**config.mk**
```make
export PLATFORM = ihp-sg13g2
export DESIGN_NAME = instruction_cache
export DESIGN_NICKNAME = d
export VERILOG_FILES = /design/src/rtl/instruction_cache.sv
export SDC_FILE = /design/constraint.sdc
export NUM_CORES = 1
export LEC_CHECK = 0
export BUFFER_PORTS_ARGS = -buffer_cell sg13g2_buf_4
export CAP_MARGIN = 40
export CELL_PAD_IN_SITES_DETAIL_PLACEMENT = 0
export CELL_PAD_IN_SITES_GLOBAL_PLACEMENT = 1
export CORE_UTILIZATION = 40
export CTS_CLUSTER_DIAMETER = 50
export DETAILED_ROUTE_END_ITERATION = 12
export PLACE_DENSITY = 0.65
export RECOVER_POWER = 100
export SLEW_MARGIN = 25
export SYNTH_ARGS = -nofsm -noshare
export SYNTH_HDL_FRONTEND = slang
export SYNTH_SLANG_ARGS = --single-unit
```
**constraint.sdc**
```tcl
create_clock -name CLK -period 2.2 [get_ports CLK]
set_input_delay 0.33 -clock CLK [delete_from_list [all_inputs] [get_ports CLK]]
set_output_delay 0.33 -clock CLK [all_outputs]
set_load 0.005 [all_outputs]
```
**src/rtl/instruction_cache.sv**
```systemverilog
// Direct-mapped, read-only instruction cache: serves 32-bit words on a hit with no stall,
// and on a miss refills one 128-bit line over the instruction memory's READ/BUSYWAIT handshake.
module instruction_cache #(
    parameter int NUM_SETS = 8
) (
    input  logic         CLK,
    input  logic         RESET,
    input  logic         CPU_READ,
    input  logic [31:0]  PC_ADDRESS,
    output logic [31:0]  INSTRUCTION,
    output logic         CPU_BUSYWAIT,
    output logic         MEM_READ,
    output logic [27:0]  MEM_ADDRESS,
    input  logic [127:0] MEM_READDATA,
    input  logic         MEM_BUSYWAIT
);
    localparam int INDEX_BITS = $clog2(NUM_SETS);
    localparam int TAG_BITS   = 28 - INDEX_BITS;

    typedef enum logic [1:0] {IDLE, FETCH, INSTALL} state_t;

    state_t state, state_next;

    logic [NUM_SETS-1:0] valid;
    logic [TAG_BITS-1:0] tag_arr  [NUM_SETS];
    logic [127:0]        data_arr [NUM_SETS];

    logic [TAG_BITS-1:0]   fetch_tag;
    logic [INDEX_BITS-1:0] fetch_index;

    logic [1:0]            pc_word;
    logic [INDEX_BITS-1:0] pc_index;
    logic [TAG_BITS-1:0]   pc_tag;
    logic                  hit;
    logic [31:0]           hit_word;
    logic                  miss_start;
    logic                  fill_en;
    logic                  pc_unused;

    assign pc_word   = PC_ADDRESS[3:2];
    assign pc_index  = PC_ADDRESS[4 +: INDEX_BITS];
    assign pc_tag    = PC_ADDRESS[31:4+INDEX_BITS];
    assign pc_unused = ^PC_ADDRESS[1:0];

    assign hit        = CPU_READ & valid[pc_index] & (tag_arr[pc_index] == pc_tag);
    assign hit_word   = data_arr[pc_index][{pc_word, 5'b00000} +: 32];
    assign miss_start = (state == IDLE) & CPU_READ & ~hit;
    assign fill_en    = (state == FETCH) & ~MEM_BUSYWAIT;

    // NOTE: sequential state uses non-blocking assignments so every register
    // samples the pre-edge values regardless of statement order.
    always_ff @(posedge CLK) begin
        if (RESET) begin
            state       <= IDLE;
            valid       <= '0;
            MEM_READ    <= 1'b0;
            MEM_ADDRESS <= '0;
        end else begin
            state <= state_next;
            if (miss_start) begin
                MEM_READ    <= 1'b1;
                MEM_ADDRESS <= PC_ADDRESS[31:4];
                fetch_tag   <= pc_tag;
                fetch_index <= pc_index;
            end else if (fill_en) begin
                MEM_READ           <= 1'b0;
                valid[fetch_index] <= 1'b1;
            end
        end
    end

    // NOTE: tag/data arrays carry no reset; the valid bits alone make stale
    // contents unobservable, which keeps the arrays mappable to plain RAM.
    always_ff @(posedge CLK) begin
        if (!RESET && fill_en) begin
            tag_arr[fetch_index]  <= fetch_tag;
            data_arr[fetch_index] <= MEM_READDATA;
        end
    end

    // NOTE: every output gets a default before the case so no latch is inferred.
    always_comb begin
        state_next   = state;
        CPU_BUSYWAIT = 1'b1;
        INSTRUCTION  = '0;
        case (state)
            IDLE: begin
                CPU_BUSYWAIT = CPU_READ & ~hit;
                if (hit) begin
                    INSTRUCTION = hit_word;
                end
                if (CPU_READ && !hit) begin
                    state_next = FETCH;
                end
            end
            FETCH: begin
                if (!MEM_BUSYWAIT) begin
                    state_next = INSTALL;
                end
            end
            INSTALL: begin
                state_next = IDLE;
            end
            default: begin
                state_next = IDLE;
            end
        endcase
        // Reset dominates: the CPU is held off until the cache is usable.
        if (RESET) begin
            CPU_BUSYWAIT = 1'b1;
            INSTRUCTION  = '0;
        end
    end

endmodule
```
==> impl_metrics.json, run 1 <==
{
  "grt_max_degree": 17,
  "cts_buffer_depth": 4,
  "drc": 0,
  "grt_pass1_wl_mm": 307,
  "drt-total-wl_mm": 208,
  "crit_required_ns": 1.87,
  "cts_htree_levels": 5,
  "row_count": 136,
  "drt-initial-drc-count": 1161,
  "first_pass_iters": 6,
  "slew_violations": 0,
  "port-buffer-count": 223,
  "clk_pin_slew_ns": 0.03,
  "cts.sinks": 1291,
  "cts_root_buf": "buf_16",
  "ys_seq_area_frac": 0.588,
  "outcome": "finished with violations",
  "die-area_mm2": 0.306,
  "yosysWarnings": 1,
  "synthCells": 3653,
  "final_layout_size_suffix_gt1_frac": 0.144,
  "wl_metal3_mm": 102,
  "p_seq_frac": 0.531,
  "worst_slack_ns": -0.548,
  "worstPathArrival_ns": 2.42,
  "violations": "fanout limit, setup timing",
  "syn_to_final_growth_pct": 29.2,
  "viasPerCell": 5.64,
  "p_sw_mw": 13.6,
  "core_mm2": 0.266,
  "fmax_ghz": 0.364,
  "ys_ff_latch": 1291,
  "setup_viol": 77,
  "antenna_found_initial": 2,
  "n_fill_cell": 13600,
  "hold_violations": 0,
  "n_tap_cell": 0,
  "synth_area_mm2": 0.108,
  "initial_core_util": 0.404,
  "yosys.area.top_type": "dfrbpq_1",
  "multi_input_area_mm2": 0.0402,
  "fin_util": 0.522,
  "relSlewSlack": 0.809,
  "power.density_mw_per_mm2": 576,
  "num-nets-final": 5867,
  "first_global_vias": 38000,
  "routedLengthmetal2_mm": 105,
  "rsz0062_at_grt": "true",
  "dpl.hpwl_mm": 153,
  "synth_cell_type_count": 27,
  "drv_fanout": 1,
  "tightest_slew_ns": 0.479,
  "pin_count": 226,
  "layout_commonest_cell": "mux2_1",
  "seq_area_mm2": 0.0633,
  "critPathCaptureType": "primary output",
  "routabilityCongestion": 0.470,
  "layout_common_cells": "mux2_1, tiehi, dfrbpq_1",
  "clock_latency_ns": 0.45,
  "max_stage_delay_ns": 0.31,
  "detail_route.wl_per_cell_um": 35.5,
  "crit_buf_inv": 8,
  "die_width_um": 554,
  "antenna_cells": 0,
  "critical_path.startpoint_type": "input pin",
  "clkPwrFrac": 0.367,
  "track_usage": 0.0871,
  "cts_tree": "done",
  "worstPathMaxFanout": 8,
  "syn_avg_cell_area_um2": 29.4,
  "leakage_nw": 9110,
  "power_frac_comb": 0.102,
  "pre_cts_slack_ns": -0.943,
  "grt_overflow_total": 0,
  "ir_drop_uv": 7100,
  "netlist.area_leader.share": 0.588,
  "p_sw_frac": 0.169,
  "cts_made_buffers": 272,
  "p_int_mw": 66.5,
  "min_period_over_period": 1.25,
  "finalCriticalPeriod_ns": 2.75,
  "worstHoldPathType": "in2reg",
  "drv_cap": 0,
  "wl_metal4_mm": 1.50,
  "synth.area.top_cells": "dfrbpq_1, mux2_1, mux4_1",
  "path_class": "in2out",
  "path_cells": "buf_4 > buf_16 > buf_16 > mux4_1 > mux2_1 > xnor2_1 > nand4_1 > buf_4 > nor3_2 > nand4_1 > buf_8 > buf_8 > buf_8 > nor2_1 > buf_4",
  "crit_slowest_cell": "nand4_1",
  "cp_top_family": "buffers and inverters",
  "drtAntennaViolNets": 0,
  "die_y_um": 554,
  "finalClockSkew_ns": 0.0143,
  "routed.top_layer": "Metal5",
  "vias": 33100
}
## final cells by class
type	count	share of cell area
clock buffer	327	0.101
clock inverter	108	0.00581
inverter	6	0.000248
multi-input combinational	1932	0.289
sequential	1291	0.455
tie	1291	0.0674
timing repair buffer	909	0.0814
## routing by layer
layer	vias to the layer above	GRT usage
Metal1	17900	-
Metal2	15000	0.192
Metal4	10	0.000603
Metal3	123	0.158
Metal5	-	0
## flip-flops by register name (all words and copies together) (netlist names)
name and count:
data_arr 1024, tag_arr 200, MEM_ADDRESS 28, fetch_tag 25
valid 8, fetch_index 3, state 2, MEM_READ 1
## cells in the mapped netlist, drive strengths merged
master and instances:
mux2 1309, dfrbpq 1291, buf 423, mux4 361
a21oi 63, nand2b 38, nor2 36, nor2b 36
a21o 28, xnor2 25, nand2 8, and2 6
inv 6, nand4 6, o21ai 6, nand3 3
nor3 3, nor4 3, and3 1, tiehi 1
## per-stage QoR
step                      setup TNS, ns  instances  area (um^2)  total power [mW]  hold WS (ns)
final                            -17.50       5864       139000              80.1         0.110
after floorplan                       0       4943       117000              48.3         0.275
after global placement           -34.24       5293       122000              50.7         0.289
after global routing             -49.86       5864       139000              82.5       0.00279
after CTS                        -19.55       5860       139000              80.5     0.0000436
after detailed placement         -59.09       5294       122000              50.8         0.294
## logic make-up after synthesis
group           synth area share
mux                        0.349
flops                      0.588
buf+inv                   0.0393
simple gates              0.0115
compound gates           0.00918
xor+xnor                 0.00337
other cells            0.0000675
## worst paths after layout
path / from / endpoint / slack [ns] / depth (start not counted)
worst max-delay path: PC_ADDRESS[6] / INSTRUCTION[10] / -0.55 / 15
worst min-delay path: MEM_READDATA[126] / data_arr[1][126]$_DFFE_PP_ / 0.11 / 2
worst min register to register: valid[6]$_SDFFE_PP0P_ / valid[6]$_SDFFE_PP0P_ / 0.30 / 2
worst max register to register: state[0]$_SDFFE_PP0P_ / data_arr[2][76]$_DFFE_PP_ / -0.04 / 9
## what timing repair did
action	4_1_cts	5_1_grt
gates resized for setup	49	20
setup buffers	4	3
pin swaps	17	13
endpoints found under the setup margin	33	33
endpoints found under the hold margin	678	4
hold buffers	128	2
## power by group through the flow
stage,sequential (mW),combinational (mW),clock (mW)
finish,42.5,8.17,29.4
detailed placement,42.8,8.01,0
CTS,42.6,8.29,29.6
global placement,42.8,7.92,0
global route,43.0,8.92,30.6
floorplan,41.9,6.45,0
Note: power is estimated with default switching activity, not from simulation.
==> run 2, diff against run 1 <==
--- a/config.mk
+++ b/config.mk
@@ -9,10 +9,10 @@
 export CAP_MARGIN = 40
 export CELL_PAD_IN_SITES_DETAIL_PLACEMENT = 0
 export CELL_PAD_IN_SITES_GLOBAL_PLACEMENT = 1
-export CORE_UTILIZATION = 40
+export CORE_UTILIZATION = 54
 export CTS_CLUSTER_DIAMETER = 50
 export DETAILED_ROUTE_END_ITERATION = 12
-export PLACE_DENSITY = 0.65
+export PLACE_DENSITY = 0.84
 export RECOVER_POWER = 100
 export SLEW_MARGIN = 25
 export SYNTH_ARGS = -nofsm -noshare
==> run 2 against run 1 <==
Global-route usage up 2.2 points. Worst hold slack got worse by 0.0030 ns. First-iteration DRC count increased by 5.3%. Highest routed layer unchanged. Final cell count down 4.3%. Combinational power shrank 2%. Worst setup slack better by 0.057 ns. Non-clock buffer count shrank 155. Clock power shrank 16%. Sequential power about the same. Critical path depth is 1 lower. Register-to-register slack worse by 0.03 ns. Largest cell class unchanged. The flow still finishes with violations (fanout limit, setup timing).
==> impl_metrics.json, run 2 (synthesis results as in run 1) <==
{
  "outcome": "finished with violations",
  "violations": "fanout limit, setup timing",
  "tightest_slew_ns": 0.425,
  "p_sw_frac": 0.167,
  "place_inst": 5266,
  "track_usage": 0.109,
  "place_area_mm2": 0.122,
  "pin_count": 226,
  "path_class": "in2out",
  "grt_pass1_wl_mm": 294,
  "first_pass_iters": 4,
  "largest-register": "data_arr",
  "cts_tree": "done",
  "critical_path.startpoint_type": "input pin",
  "antenna_cells": 0,
  "die_y_um": 481,
  "fin_util": 0.678,
  "cts_root_buf": "buf_16",
  "seq_area_mm2": 0.0632,
  "n_fill_cell": 8137,
  "first_global_vias": 37000,
  "p_int_mw": 62.6,
  "grt_overflow_total": 0,
  "worstHoldPathType": "in2reg",
  "min_period_over_period": 1.22,
  "dpl.hpwl_mm": 147,
  "detail_route.wl_per_cell_um": 35.1,
  "drtAntennaViolNets": 0,
  "whs_ns": 0.107,
  "initial_core_util": 0.545,
  "finalCriticalPeriod_ns": 2.69,
  "relSlewSlack": 0.830,
  "power.density_mw_per_mm2": 563,
  "crit_required_ns": 1.87,
  "p_sw_mw": 12.6,
  "cts_buffer_depth": 4,
  "worstPathMaxFanout": 8,
  "drv_cap": 0,
  "clock_latency_ns": 0.43,
  "worst_slack_ns": -0.491,
  "row_count": 117,
  "num-nets-final": 5676,
  "viasPerCell": 5.84,
  "final_layout_size_suffix_gt1_frac": 0.129,
  "finalClockSkew_ns": 0.0136,
  "drt-total-wl_mm": 197,
  "hold_violations": 0,
  "cts_htree_levels": 5,
  "p_seq_frac": 0.566,
  "setup_viol": 161,
  "top_regs": "data_arr (1024), tag_arr (200), MEM_ADDRESS (28)",
  "n_tap_cell": 0,
  "layout_common_cells": "mux2_1, tiehi, dfrbpq_1",
  "antenna_found_initial": 1,
  "final_area_mm2": 0.134,
  "ir_drop_uv": 18100,
  "drv_fanout": 1,
  "routabilityCongestion": 0.485,
  "largest_reg_flops": 1024,
  "power_frac_comb": 0.106,
  "syn_to_final_growth_pct": 24.3,
  "port-buffer-count": 223,
  "drc": 0,
  "slew_violations": 0,
  "rsz0062_at_grt": "true",
  "cts.sinks": 1291,
  "clk_pin_slew_ns": 0.02,
  "worstPathArrival_ns": 2.36,
  "multi_input_area_mm2": 0.0402,
  "vias": 32800,
  "cts_made_buffers": 236,
  "die_width_um": 481,
  "clkPwrFrac": 0.328,
  "drt-initial-drc-count": 1223,
  "critPathCaptureType": "primary output",
  "fmax_ghz": 0.372,
  "instances_no_fill": 5613,
  "core_mm2": 0.197,
  "layout_commonest_cell": "mux2_1",
  "grt_max_degree": 17,
  "leakage_nw": 5080,
  "die-area_mm2": 0.232
}
run 2: cell types whose count changed in the layout (fill, tap and decap cells not counted), moves of 9 or more:
cell | before | now
buf_1 | 341 | 325
buf_16 | 297 | 256
buf_4 | 207 | 220
buf_8 | 119 | 72
dlygate4sd3_1 | 130 | 6
inv_1 | 42 | 51
inv_2 | 47 | 27
inv_4 | 25 | 7
run 2: final timing paths:
kind                              start                      endpoint  slack (ns)  cells past startpoint
setup / recovery          PC_ADDRESS[6]                INSTRUCTION[9]       -0.49                     14
hold / removal           PC_ADDRESS[20]  MEM_ADDRESS[16]$_SDFFE_PP0P_        0.11                      2
setup reg to reg  state[0]$_SDFFE_PP0P_     data_arr[4][87]$_DFFE_PP_       -0.07                      9
hold reg to reg   valid[5]$_SDFFE_PP0P_         valid[5]$_SDFFE_PP0P_        0.30                      2
run 2: what timing repair did:
item / 4_1_cts / 5_1_grt
hold buffers: 6 / 0
resized for setup: 52 / 15
pin swaps: 15 / 3
endpoints found under the hold margin: 6 / 0
endpoints found under the setup margin: 33 / 58
setup buffers: 6 / 1
run 2: power groups by stage:
| stage | combinational, mW | sequential, mW | clock, mW |
|---|---|---|---|
| 2_1_floorplan | 6.45 | 41.9 | 0 |
| 3_3_place_gp | 7.77 | 42.7 | 0 |
| 3_5_place_dp | 7.92 | 42.8 | 0 |
| 4_1_cts | 8.05 | 42.6 | 24.7 |
| 5_1_grt | 8.68 | 43.0 | 25.7 |
| 6_report | 8.00 | 42.6 | 24.7 |
run 2: routing by layer:
metal   vias to the layer above  wire [um]  share of wire  GRT usage
Metal1                    17400          -              -          -
Metal2                    15100     104000           0.53      0.254
Metal3                      180      91800           0.47      0.186
Metal4                        2       1470         0.0075   0.000892
Metal5                        -          7       0.000036          0
run 2: critical path, stage by stage:
cell and delay [ns]:
buf_4 0.12, buf_2 0.15, mux4_1 0.24, mux2_1 0.13, xnor2_1 0.11, nand4_1 0.28
buf_4 0.15, nor3_2 0.07, nand4_1 0.23, buf_8 0.18, buf_1 0.10, buf_8 0.10
nor2_1 0.07, buf_4 0.10
run 2: stage by stage:
stage	setup WS [ns]	TNS (ns)	total power, mW
finish	-0.491	-19.65	75.2
global route	-0.758	-68.82	77.4
CTS	-0.638	-20.07	75.4
detailed placement	-0.737	-36.73	50.7
global placement	-0.714	-34.74	50.5
floorplan	0.246	0	48.3
run 2: area by class of cell:
class	instances	share of cell area
timing repair buffer	754	0.0661
tie	1291	0.0701
sequential	1291	0.473
inverter	6	0.000244
clock buffer	260	0.0859
multi-input combinational	1932	0.301
clock inverter	79	0.00387
==> run 3, diff against run 2 <==
--- a/config.mk
+++ b/config.mk
@@ -10,6 +10,7 @@
 export CELL_PAD_IN_SITES_DETAIL_PLACEMENT = 0
 export CELL_PAD_IN_SITES_GLOBAL_PLACEMENT = 1
 export CORE_UTILIZATION = 54
+export CTS_BUF_LIST = sg13g2_buf_16
 export CTS_CLUSTER_DIAMETER = 50
 export DETAILED_ROUTE_END_ITERATION = 12
 export PLACE_DENSITY = 0.84
==> run 3 against run 2 <==
The flow still finishes with violations (fanout limit, setup timing). Worst hold slack lost 0.0013 ns. Utilization shrank 0.077 points. First-iteration DRC count decreased by 2.3%. Sequential share of layout area increased by 0.058 points. Combinational power barely moved. Final cell count about the same. Highest routed layer unchanged. Die area stayed put. Critical endpoint unchanged. Sequential power about the same. Maximum frequency down 0.94%. Largest cell class unchanged. Register-to-register slack improved by 0.03 ns.
==> impl_metrics.json, run 3 (synthesis results as in run 1) <==
{
  "drv_cap": 0,
  "relSlewSlack": 0.793,
  "syn_to_final_growth_pct": 24.1,
  "cts_root_buf": "buf_16",
  "detail_route.wl_per_cell_um": 35.1,
  "crit_required_ns": 1.87,
  "r2r-start": "state[0]$_SDFFE_PP0P_",
  "ir_drop_uv": 18100,
  "routedLengthmetal2_mm": 103,
  "worstPathArrival_ns": 2.39,
  "violations": "fanout limit, setup timing",
  "die-area_mm2": 0.232,
  "pre_cts_slack_ns": -0.737,
  "die_width_um": 481,
  "finalCriticalPeriod_ns": 2.72,
  "hold_violations": 0,
  "min_period_over_period": 1.23,
  "wl_metal3_mm": 91.9,
  "drc": 0,
  "final_layout_size_suffix_gt1_frac": 0.130,
  "largest_reg_flops": 1024,
  "critPathLaunch": "PC_ADDRESS[6]",
  "cts_made_buffers": 236,
  "num-nets-final": 5675,
  "slew_violations": 0,
  "drtAntennaViolNets": 0,
  "grt_overflow_total": 0,
  "fin_util": 0.677,
  "worstHoldPathType": "in2reg",
  "clk_pin_slew_ns": 0.02,
  "largest-register": "data_arr",
  "drv_fanout": 1,
  "port-buffer-count": 223,
  "fmax_ghz": 0.368,
  "tightest_slew_ns": 0.519,
  "top_regs": "data_arr (1024), tag_arr (200), MEM_ADDRESS (28)",
  "antenna_cells": 0,
  "drt-total-wl_mm": 197,
  "critPathCaptureType": "primary output",
  "core_mm2": 0.197,
  "first_pass_iters": 5,
  "routed.top_layer": "Metal5",
  "layout_common_cells": "mux2_1, tiehi, dfrbpq_1",
  "finalClockSkew_ns": 0.0113,
  "cts.sinks": 1291,
  "setup_viol": 122,
  "die_y_um": 481,
  "outcome": "finished with violations",
  "worstPathMaxFanout": 8,
  "critical_path.startpoint_type": "input pin",
  "grt_pass1_wl_mm": 294,
  "power.density_mw_per_mm2": 561,
  "viasPerCell": 5.82,
  "dpl.hpwl_mm": 147,
  "track_usage": 0.109,
  "initial_core_util": 0.545,
  "min_from": "PC_ADDRESS[20]",
  "row_count": 117,
  "routabilityCongestion": 0.485,
  "cts_buffer_depth": 4,
  "first_global_vias": 37000,
  "antenna_found_initial": 1,
  "pin_count": 226,
  "layout_commonest_cell": "mux2_1",
  "leakage_nw": 5090,
  "clock_latency_ns": 0.43,
  "cts_tree": "done",
  "n_tap_cell": 0,
  "drt-initial-drc-count": 1195,
  "wl_metal4_mm": 1.76,
  "grt_max_degree": 17,
  "rsz0062_at_grt": "true",
  "vias": 32700,
  "cts_htree_levels": 5,
  "path_class": "in2out",
  "worst_slack_ns": -0.516
}
-- run 3: cell count changes in the layout (fill, tap and decap cells not counted), sizes merged --
cell / previous run / this run
inv: 85 / 99
dlygate4sd3: 6 / 5
buf: 983 / 969
-- run 3: final cells by class --
type,count,area [um^2]
Clock inverter,93,670
Multi-Input combinational cell,1932,40200
Tie cell,1291,9370
Timing Repair Buffer,753,8850
Inverter,6,32.7
Sequential cell,1291,63300
Clock buffer,246,11200
Fill cell,8144,63700
-- run 3: metal layers --
layer / global-route usage / vias to the layer above
Metal1: - / 17400
Metal3: 0.186 / 203
Metal5: 0 / -
Metal4: 0.000892 / 4
Metal2: 0.254 / 15000
-- run 3: where the power goes --
group          switching [mW]  internal [mW]
combinational            2.62           5.38
sequential               2.17           40.4
clock                    7.83           16.5
total                    12.6           62.2
-- run 3: worst paths after layout --
check / cells after the start / slack (ns) / endpoint
max: 14 / -0.52 / INSTRUCTION[9]
min reg2reg: 2 / 0.30 / valid[1]$_SDFFE_PP0P_
max reg2reg: 9 / -0.04 / data_arr[4][87]$_DFFE_PP_
min: 2 / 0.11 / MEM_ADDRESS[16]$_SDFFE_PP0P_
-- run 3: timing repair --
| item | CTS | global route |
|---|---|---|
| hold buffers | 5 | 0 |
| pin swaps | 15 | 4 |
| resized for setup | 53 | 14 |
| setup buffers | 6 | 1 |
| endpoints found under the setup margin | 33 | 61 |
| hold endpoints to repair | 6 | 0 |
-- run 3: critical path: stages --
cell	delay, ns
buf_4	0.12
buf_2	0.15
mux4_1	0.24
mux2_1	0.13
xnor2_1	0.11
nand4_1	0.29
buf_4	0.16
nor3_2	0.07
nand4_1	0.24
buf_8	0.18
buf_1	0.10
buf_8	0.09
nor2_1	0.07
buf_4	0.10
-- run 3: through the flow --
step / std cells / instance area (um^2) / total power, mW / setup TNS [ns] / hold slack, ns
2_1_floorplan: 4943 / 117000 / 48.3 / 0 / 0.275
3_3_place_gp: 5266 / 122000 / 50.5 / -34.74 / 0.288
3_5_place_dp: 5266 / 122000 / 50.7 / -36.73 / 0.292
4_1_cts: 5611 / 134000 / 75.0 / -20.16 / 0.00115
5_1_grt: 5612 / 134000 / 77.0 / -71.17 / 0.000923
6_report: 5612 / 134000 / 74.9 / -18.27 / 0.106
